## src/rtl/mem_responder_pkg.sv

```systemverilog
// Shared types and sizes for the memory responder: FSM states, latched request, bus widths.
package mem_responder_pkg;
    localparam int ADDR_W          = 8;
    localparam int DATA_W          = 8;
    localparam int INSTR_W         = 24;
    localparam int WAIT_CYCLES_DEF = 1;

    typedef enum logic [1:0] {S_IDLE, S_WAIT, S_BEAT, S_RESP} state_t;

    typedef struct packed {
        logic              ifetch;
        logic              we;
        logic [ADDR_W-1:0] addr;
        logic [DATA_W-1:0] wdata;
    } req_t;
endpackage

```

## src/rtl/mem_responder_if.sv

```systemverilog
// Core-to-responder request/response bundle.
interface mem_responder_if;
    import mem_responder_pkg::*;
    logic               req;
    logic               ifetch;
    logic               we;
    logic [ADDR_W-1:0]  addr;
    logic [DATA_W-1:0]  wdata;
    logic [DATA_W-1:0]  rdata;
    logic [INSTR_W-1:0] instr;
    logic               ack;
    logic               busy;

    modport master (output req, ifetch, we, addr, wdata, input rdata, instr, ack, busy);
    modport slave  (input req, ifetch, we, addr, wdata, output rdata, instr, ack, busy);
endinterface

```

## src/rtl/mem_responder_mem_array.sv

```systemverilog
// 256x8 storage: synchronous write, combinational read, contents never reset.
module mem_array
    import mem_responder_pkg::*;
(
    input  logic              clk,
    input  logic              we,
    input  logic [ADDR_W-1:0] addr,
    input  logic [DATA_W-1:0] wdata,
    output logic [DATA_W-1:0] rdata
);
    logic [DATA_W-1:0] mem [0:(1<<ADDR_W)-1];

    always_ff @(posedge clk)
        if (we) mem[addr] <= wdata;

    assign rdata = mem[addr];
endmodule

```

## src/rtl/mem_responder.sv

```systemverilog
// Multicycle memory responder: optional wait states, one beat per data access,
// three beats per 24-bit instruction fetch, single-cycle ack.
module mem_responder
    import mem_responder_pkg::*;
#(
    parameter int WAIT_CYCLES = WAIT_CYCLES_DEF
) (
    input  logic          clk,
    input  logic          RST,
    mem_responder_if.slave bus
);
    localparam state_t     BEAT_ENTRY = (WAIT_CYCLES == 0) ? S_BEAT : S_WAIT;
    localparam logic [3:0] WAIT_LAST  = 4'((WAIT_CYCLES == 0) ? 0 : WAIT_CYCLES - 1);

    state_t               state;
    req_t                 lat;
    logic [3:0]           wait_cnt;
    logic [1:0]           beat_cnt;
    logic [DATA_W-1:0]    rdata_q;
    logic [INSTR_W-1:0]   instr_q;
    logic                 ack_q;
    logic [ADDR_W-1:0]    mem_addr;
    logic [DATA_W-1:0]    mem_rdata;
    logic                 mem_we;

    // Fetch beats walk forward from the latched address, wrapping at 8 bits.
    assign mem_addr = lat.addr + ADDR_W'(beat_cnt);
    // Decoded from the live state so an async reset in BEAT suppresses the write.
    assign mem_we   = (state == S_BEAT) && lat.we && !lat.ifetch;

    mem_array u_mem (
        .clk   (clk),
        .we    (mem_we),
        .addr  (mem_addr),
        .wdata (lat.wdata),
        .rdata (mem_rdata)
    );

    always_ff @(posedge clk or posedge RST) begin
        if (RST) begin
            state    <= S_IDLE;
            lat      <= '0;
            wait_cnt <= '0;
            beat_cnt <= '0;
            rdata_q  <= '0;
            instr_q  <= '0;
            ack_q    <= 1'b0;
        end else begin
            ack_q <= 1'b0;
            case (state)
                S_IDLE: if (bus.req) begin
                    lat      <= '{ifetch: bus.ifetch, we: bus.we, addr: bus.addr, wdata: bus.wdata};
                    beat_cnt <= '0;
                    wait_cnt <= '0;
                    state    <= BEAT_ENTRY;
                end
                S_WAIT: if (wait_cnt == WAIT_LAST) begin
                    wait_cnt <= '0;
                    state    <= S_BEAT;
                end else begin
                    wait_cnt <= wait_cnt + 4'd1;
                end
                S_BEAT: if (lat.ifetch) begin
                    case (beat_cnt)
                        2'd0:    instr_q[23:16] <= mem_rdata;
                        2'd1:    instr_q[15:8]  <= mem_rdata;
                        default: instr_q[7:0]   <= mem_rdata;
                    endcase
                    if (beat_cnt == 2'd2) begin
                        state <= S_RESP;
                        ack_q <= 1'b1;
                    end else begin
                        beat_cnt <= beat_cnt + 2'd1;
                        state    <= BEAT_ENTRY;
                    end
                end else begin
                    if (!lat.we) rdata_q <= mem_rdata;
                    state <= S_RESP;
                    ack_q <= 1'b1;
                end
                S_RESP:  state <= S_IDLE;
                default: state <= S_IDLE;
            endcase
        end
    end

    assign bus.rdata = rdata_q;
    assign bus.instr = instr_q;
    assign bus.ack   = ack_q;
    assign bus.busy  = (state != S_IDLE);
endmodule

```

## src/flat_wrapper.sv

```systemverilog
// flat-port wrapper written by rule: the top's interface ports become plain ports
module mem_responder_flat import mem_responder_pkg::*;
#(
    parameter int WAIT_CYCLES = WAIT_CYCLES_DEF
)
  (clk, RST, bus_req, bus_ifetch, bus_we, bus_addr, bus_wdata, bus_rdata, bus_instr, bus_ack, bus_busy);
  mem_responder_if bus_i ();
  input  logic clk;
  input  logic RST;
  input wire logic [$bits(bus_i.req)-1:0] bus_req;
  input wire logic [$bits(bus_i.ifetch)-1:0] bus_ifetch;
  input wire logic [$bits(bus_i.we)-1:0] bus_we;
  input wire logic [$bits(bus_i.addr)-1:0] bus_addr;
  input wire logic [$bits(bus_i.wdata)-1:0] bus_wdata;
  output wire logic [$bits(bus_i.rdata)-1:0] bus_rdata;
  output wire logic [$bits(bus_i.instr)-1:0] bus_instr;
  output wire logic [$bits(bus_i.ack)-1:0] bus_ack;
  output wire logic [$bits(bus_i.busy)-1:0] bus_busy;
  assign bus_i.req = bus_req;
  assign bus_i.ifetch = bus_ifetch;
  assign bus_i.we = bus_we;
  assign bus_i.addr = bus_addr;
  assign bus_i.wdata = bus_wdata;
  assign bus_rdata = bus_i.rdata;
  assign bus_instr = bus_i.instr;
  assign bus_ack = bus_i.ack;
  assign bus_busy = bus_i.busy;
  mem_responder #(.WAIT_CYCLES(WAIT_CYCLES)) u_core (.clk(clk), .RST(RST), .bus(bus_i));
endmodule
```

## config.mk

```make
export PLATFORM = asap7
export DESIGN_NAME = mem_responder_flat
export DESIGN_NICKNAME = d
export VERILOG_FILES = /design/src/rtl/mem_responder_pkg.sv /design/src/rtl/mem_responder_if.sv /design/src/rtl/mem_responder_mem_array.sv /design/src/rtl/mem_responder.sv /design/src/flat_wrapper.sv
export SDC_FILE = /design/constraint.sdc
export NUM_CORES = 2
export LEC_CHECK = 0
export ABC_AREA = 1
export ABC_CLOCK_PERIOD_IN_PS = 635
export BUFFER_PORTS_ARGS = -buffer_cell BUFx2_ASAP7_75t_R
export CAP_MARGIN = 5
export CORE_MARGIN = 1
export CORE_UTILIZATION = 40
export CORNER = TC
export DETAILED_ROUTE_END_ITERATION = 8
export PLACE_DENSITY = 0.65
export RECOVER_POWER = 100
export SLEW_MARGIN = 20
export SYNTH_ARGS = -nofsm -noshare
export SYNTH_HDL_FRONTEND = slang
export SYNTH_SLANG_ARGS = --single-unit
```

## constraint.sdc

```tcl
# times in ps, capacitances in fF
create_clock -name clk -period 635 [get_ports clk]
set_input_delay 63.5 -clock clk [delete_from_list [all_inputs] [get_ports clk]]
set_output_delay 63.5 -clock clk [all_outputs]
set_load 1 [all_outputs]
```

**Word-level counts from Yosys, hierarchy flattened**

Memory sizes are Yosys's and may differ from the RTL's.
Cells that the tools add are included.

- Register bits: 59
- Memory bits (writable): 2,048
- Input bits: 21
- Output and inout bits: 34
- Logic and storage cells: 63
- Memories kept: 1

- $add $sub $neg: 3
- Equal/unequal tests: 9
- Multiplexer cells: 17
- Bitwise logic cells: 3
- Reduce and logical (&&, ||, !) cells: 18

Memory list:

| name | depth | bits a word | read ports | clocked after Yosys merged registers in | wr ports | RTL line | RTL |
|---|---|---|---|---|---|---|---|
| u_core.u_mem.mem | 256 | 8 | 1 | 0 | 1 | mem_responder_mem_array.sv:11 | `logic [DATA_W-1:0] mem [0:(1<<ADDR_W)-1];` |

Operator list:

| operator | number |
|---|---|
| $mux 2 | 7 |
| $reduce_and 3->1 | 4 |
| $add 8x2->8 | 1 |
| $mux 4 | 2 |
| $pmux 2 s4 | 1 |
| $pmux 4 s2 | 1 |
| $eq 2x2->1 const B | 3 |
| $reduce_and 2->1 | 3 |
| $reduce_bool 2->1 | 3 |
| $mux 1 | 5 |
| $add 4x1->4 const B | 1 |
| $eq 2x1->1 const B | 2 |
| $logic_not 2->1 | 2 |
| $logic_not 4->1 | 1 |
| $ne 2x1->1 const B | 2 |
| $ne 2x2->1 const B | 2 |
| $pmux 2 s2 | 1 |
| $reduce_and 4->1 | 1 |
| $not 1->1 | 3 |
| $add 2x1->2 const B | 1 |
| $logic_and 1x1->1 | 2 |
| $reduce_or 2->1 | 1 |
| $logic_not 1->1 | 1 |

**Depth between registers and ports, before layout**

- Depth in word-level cells: 5
- Gate-level depth with buffers: 21
- Gate-level depth less buffers: 16

**Hierarchy**

Synthesis repeated with hierarchy kept, for this count alone.

- Cell total of the unflattened synthesis: 11,807
- Area total of the unflattened synthesis: 1,563.486 µm²

Modules (own cells, without submodules):

| module | times used | cells an instance | area each (µm²) | seq. area each (µm²) |
|---|---|---|---|---|
| mem_array | 1 | 11,493 | 1,518.040 | 597.197 |
| mem_responder | 1 | 314 | 45.446 | 22.366 |

**Least setup slack after synthesis**

No wires, ideal clock.

- Path kind: reg-to-reg
- Start: register u_core.lat[8] (netlist name)
- End: memory u_core.u_mem.mem[224][5]
- Arrival: 554.7 ps
- Data required time: 617.0 ps
- Path slack: 62.3 ps
- Cell stages (with the launch flop): 20
- Period minus slack after synthesis: 572.7 ps
- Path through: DFFASRHQNx1 BUFx3 NOR2x1 BUFx2 INVx1 FAx1 INVx2 NOR2x1 NAND2x2 OR3x2 AND2x2 NOR2x2 BUFx6f AND3x1 BUFx6f BUFx12f NAND2x2 BUFx3 NAND2x1 OA21x2

- Word-level cells in the longest chain between the ends: 1

RTL lines:

| item | RTL line | RTL |
|---|---|---|
| start, declared | mem_responder.sv:16 | `req_t lat;` |
| start signal, assigned | mem_responder.sv:52 | `lat <= '{ifetch: bus.ifetch, we: bus.we, addr: bus.addr, wdata: bus.wdata};` |
| $add 8x2->8 | mem_responder.sv:27 | `assign mem_addr = lat.addr + ADDR_W'(beat_cnt);` |
| end, declared | mem_responder_mem_array.sv:11 |  |

Every way passes these cells.

**Worst setup path in the final report**

- Start: register u_core.lat[8] (netlist name)
- End: memory u_core.u_mem.mem[141][5]

The elaborated chain is that of the path after synthesis.

==> results.md <==
* Status: completed
* First-pass GRT wire length at 53700 µm
* DRT Wirelength at 37100 µm
* Vias in the first global route at 86400
* Final nets at 12400
* Final Hold Vio Count at 0
* Reg-to-reg slack, setup at 12 ps
* Die area at 0.00415 mm²
* Sequential share of the synthesized area at 0.397
* I/O pins at 55
* Synthesized flop and latch total at 2107
* DR WL/cell at 2.82 µm
* Synth top area share at 0.383
* Clock skew at 16.2 ps
* Hold depth at 5
* Antenna-violating nets left at 0
* Crit path kind: flip-flop to flip-flop
* Dpl cell area at 0.00154 mm²
* Worst EP required at 727 ps
* GR M4 Demand/Resource at 0.0173
* Core Area at 0.00387 mm²
* Most used DFF post-synth: DFFHQNx1
* Clock Tree Buf Depth at 3
* Routability Congestion at 0.579
* Cells after synthesis at 12700
* Gr busiest metal: M2
* Total Power at 17.6 mW
* CP Max Fanout at 16
* # diodes at 0
* Total GRT Usage at 0.104
* YS warnings at 1
* Worst Hold Class: input pin to flip-flop
* Area growth syn-to-layout at 3.41%
* Min cycle time layout at 623 ps
* Via Count at 103000
* Synth cell types at 41
* Num CTS Buffers at 111
* PD cells at 10900 mW/mm²
* Share of layout cells above drive strength 1 at 0.120
* Critical Path Start Type: flip-flop
* RR Startpoint: u_core.lat[8]
* Leak Pwr at 1470 nW
* Router iterations before antenna repair at 7
* WP data arrival at 714 ps
* Count leader, synth: NOR2x1
* M3 Use GR at 0.214
* Critical Path End Type: flip-flop
* HP Start: bus_wdata[5]
* DRT iter0 DRCs at 1536
* Clock latency on the worst-skew pair at 114 ps
* FF-to-FF path depth at 14
* Tcrit/Tclk final at 0.981
* HPWL Detailed at 23700 µm
* Synth cell count leaders: 2137 x NOR2x1, 2048 x DFFHQNx1, 1970 x AO21x1
* Post-Layout Cell Count at 13200
* Port Buf Inserts at 54
* Final Util at 0.416
* Slew headroom at 0.0812
* Max Clk Rate at 1610 MHz
* Post-Place Cells at 12900
* Post-Syn Area at 0.00156 mm²
* Worst-path clk slew at 18 ps
* CP max stage cell: NOR2x1
* Fin area at 0.00161 mm²
* Fraction of registers with async set/reset at 0.0280
* Max-slew violation count at 0
* CTS tree: done
* Clock sink count at 2107
* Largest net degree at the start of global routing at 90
* Starting Density at 0.403
* Die H at 64.4 µm
* Worst slew pin tran at 294 ps
* Crit-path most repeated cell: NOR2x1
* DRC at 0
* GRT Residual Overflow at 0
* Die span in x at 64.4 µm
* Peak supply drop at 5.64 mV
* Mapped Avg Cell Area at 0.122 µm²
* Max Cap Viol at 0
* CTS H-tree depth at 3
* Area leader, netlist: DFFHQNx1
* Setup violations, final at 0
* Critical path cell sequence: NOR2x1 -> INVx1 -> FAx1 -> INVx2 -> NOR2x1 -> NAND2x2 -> OR3x2 -> AND2x2 -> NOR2x2 -> NOR2x2 -> NAND2x2 -> NOR2x1 -> NOR2x1 -> AO21x1
* R2r endpoint: u_core.u_mem.mem[141][5]
* Num rows at 230
* M2 Track Usage GR at 0.260
* Top cells by area, synth: DFFHQNx1 38%, NOR2x1 12%, AO21x1 11%
* Root Buffer: BUFx16f
* Hold Path Sink: u_core.lat[5]
* RSZ-0062 raised after global routing: true
* Post-DR vias/cell at 7.80
* Critical Path Max Stage Delay at 99 ps
metal layers:
metal / part of all wire / wire length (µm) / vias to the layer above
M3: 0.49 / 18200 / 4913
M7: 0 / 0 / -
M2: 0.41 / 15300 / 58000
M4: 0.086 / 3190 / 347
M6: 0 / 0 / 0
M5: 0.014 / 530 / 0
M1: - / - / 39500
sequential cells by signal, summed over array words and instances, names as in the netlist:
| register | cells |
|---|---|
| u_core.lat | 18 |
| u_core.bus.instr | 24 |
| u_core.wait_cnt | 4 |
| u_core.u_mem.mem | 2048 |
| u_core.beat_cnt | 2 |
| u_core.bus.rdata | 8 |
| u_core.state | 2 |
| u_core.bus.ack | 1 |
worst max-delay path: cells and delay by family (launching register included):
kind	cells	cell delay, ps
compound gates	1	21
fa+ha+maj	1	44
buf+inv	2	30
flops	1	64
simple gates	10	420
cells in the final DEF (no fill, tap or decap), types with 9 or more instances in the layout:
cell type	instances
NOR2x1	2139
DFFHQNx1	2048
AO21x1	1970
NAND2x1	1831
INVx1	1231
AOI21x1	712
OAI21x1	691
OA21x2	473
BUFx3	160
BUFx2	134
AND3x1	127
BUFx24	125
AND2x2	121
BUFx6f	115
NAND2x2	102
NOR2x2	75
DFFASRHQNx1	59
TIEHIx1	59
NAND3x1	57
OR2x2	46
BUFx10	41
AOI211x1	30
INVx3	23
BUFx4f	19
INVx2	15
INVx5	13
INVx4	11
AOI22x1	10
NOR3x1	9
through the flow:
step / hold WS, ps / TNS, ps / worst slack, ps
floorplan: 63.0 / 0 / 62.3
global placement: 64.0 / 0 / 26.5
detailed placement: 64.3 / 0 / 22.2
CTS: 1.47 / 0 / 11.3
global route: 13.7 / -58.5 / -5.64
finish: 22.8 / 0 / 12.4
repair_timing:
item,4_1_cts,5_1_grt
setup buffers,0,10
hold buffers,70,0
endpoints found under the hold margin,50,0
endpoints found under the setup margin,0,87
gates resized for setup,0,1
how the worst max path moves through the flow:
stage,startpoint,endpoint,depth (start not counted)
detailed placement,u_core.lat[8],u_core.u_mem.mem[127][1],12
CTS,u_core.lat[8],u_core.u_mem.mem[112][4],11
finish,u_core.lat[8],u_core.u_mem.mem[141][5],14
global route,u_core.beat_cnt[0],u_core.u_mem.mem[141][5],14
floorplan,u_core.lat[8],u_core.u_mem.mem[224][5],19
global placement,u_core.lat[8],u_core.u_mem.mem[127][3],12
kinds of logic after synthesis:
group	after synthesis	synth area share
compound gates	3895	0.251
xor+xnor	6	0.000617
fa+ha+maj	1	0.000131
buf+inv	2209	0.0871
flops	2107	0.397
other cells	1	0.0000280
simple gates	4520	0.264
power by group:
group          total (mW)  leakage, nW  switching (mW)  internal [mW]
Combinational        9.25          927            6.36           2.89
Sequential           4.78          449           0.235           4.55
Clock                3.54         98.5            1.45           2.09
Total                17.6         1470            8.05           9.52
final cells by class:
class                      count  area (µm²)
clock buffer                 163        58.6
clock inverter                39        3.83
fill                       19000        2260
inverter                    1263        56.3
multi-input combinational   8422         804
sequential                  2107         620
tap                          692        20.2
tie                           59        2.58
timing repair buffer         433        47.9
(Power assumes the default switching activity.)
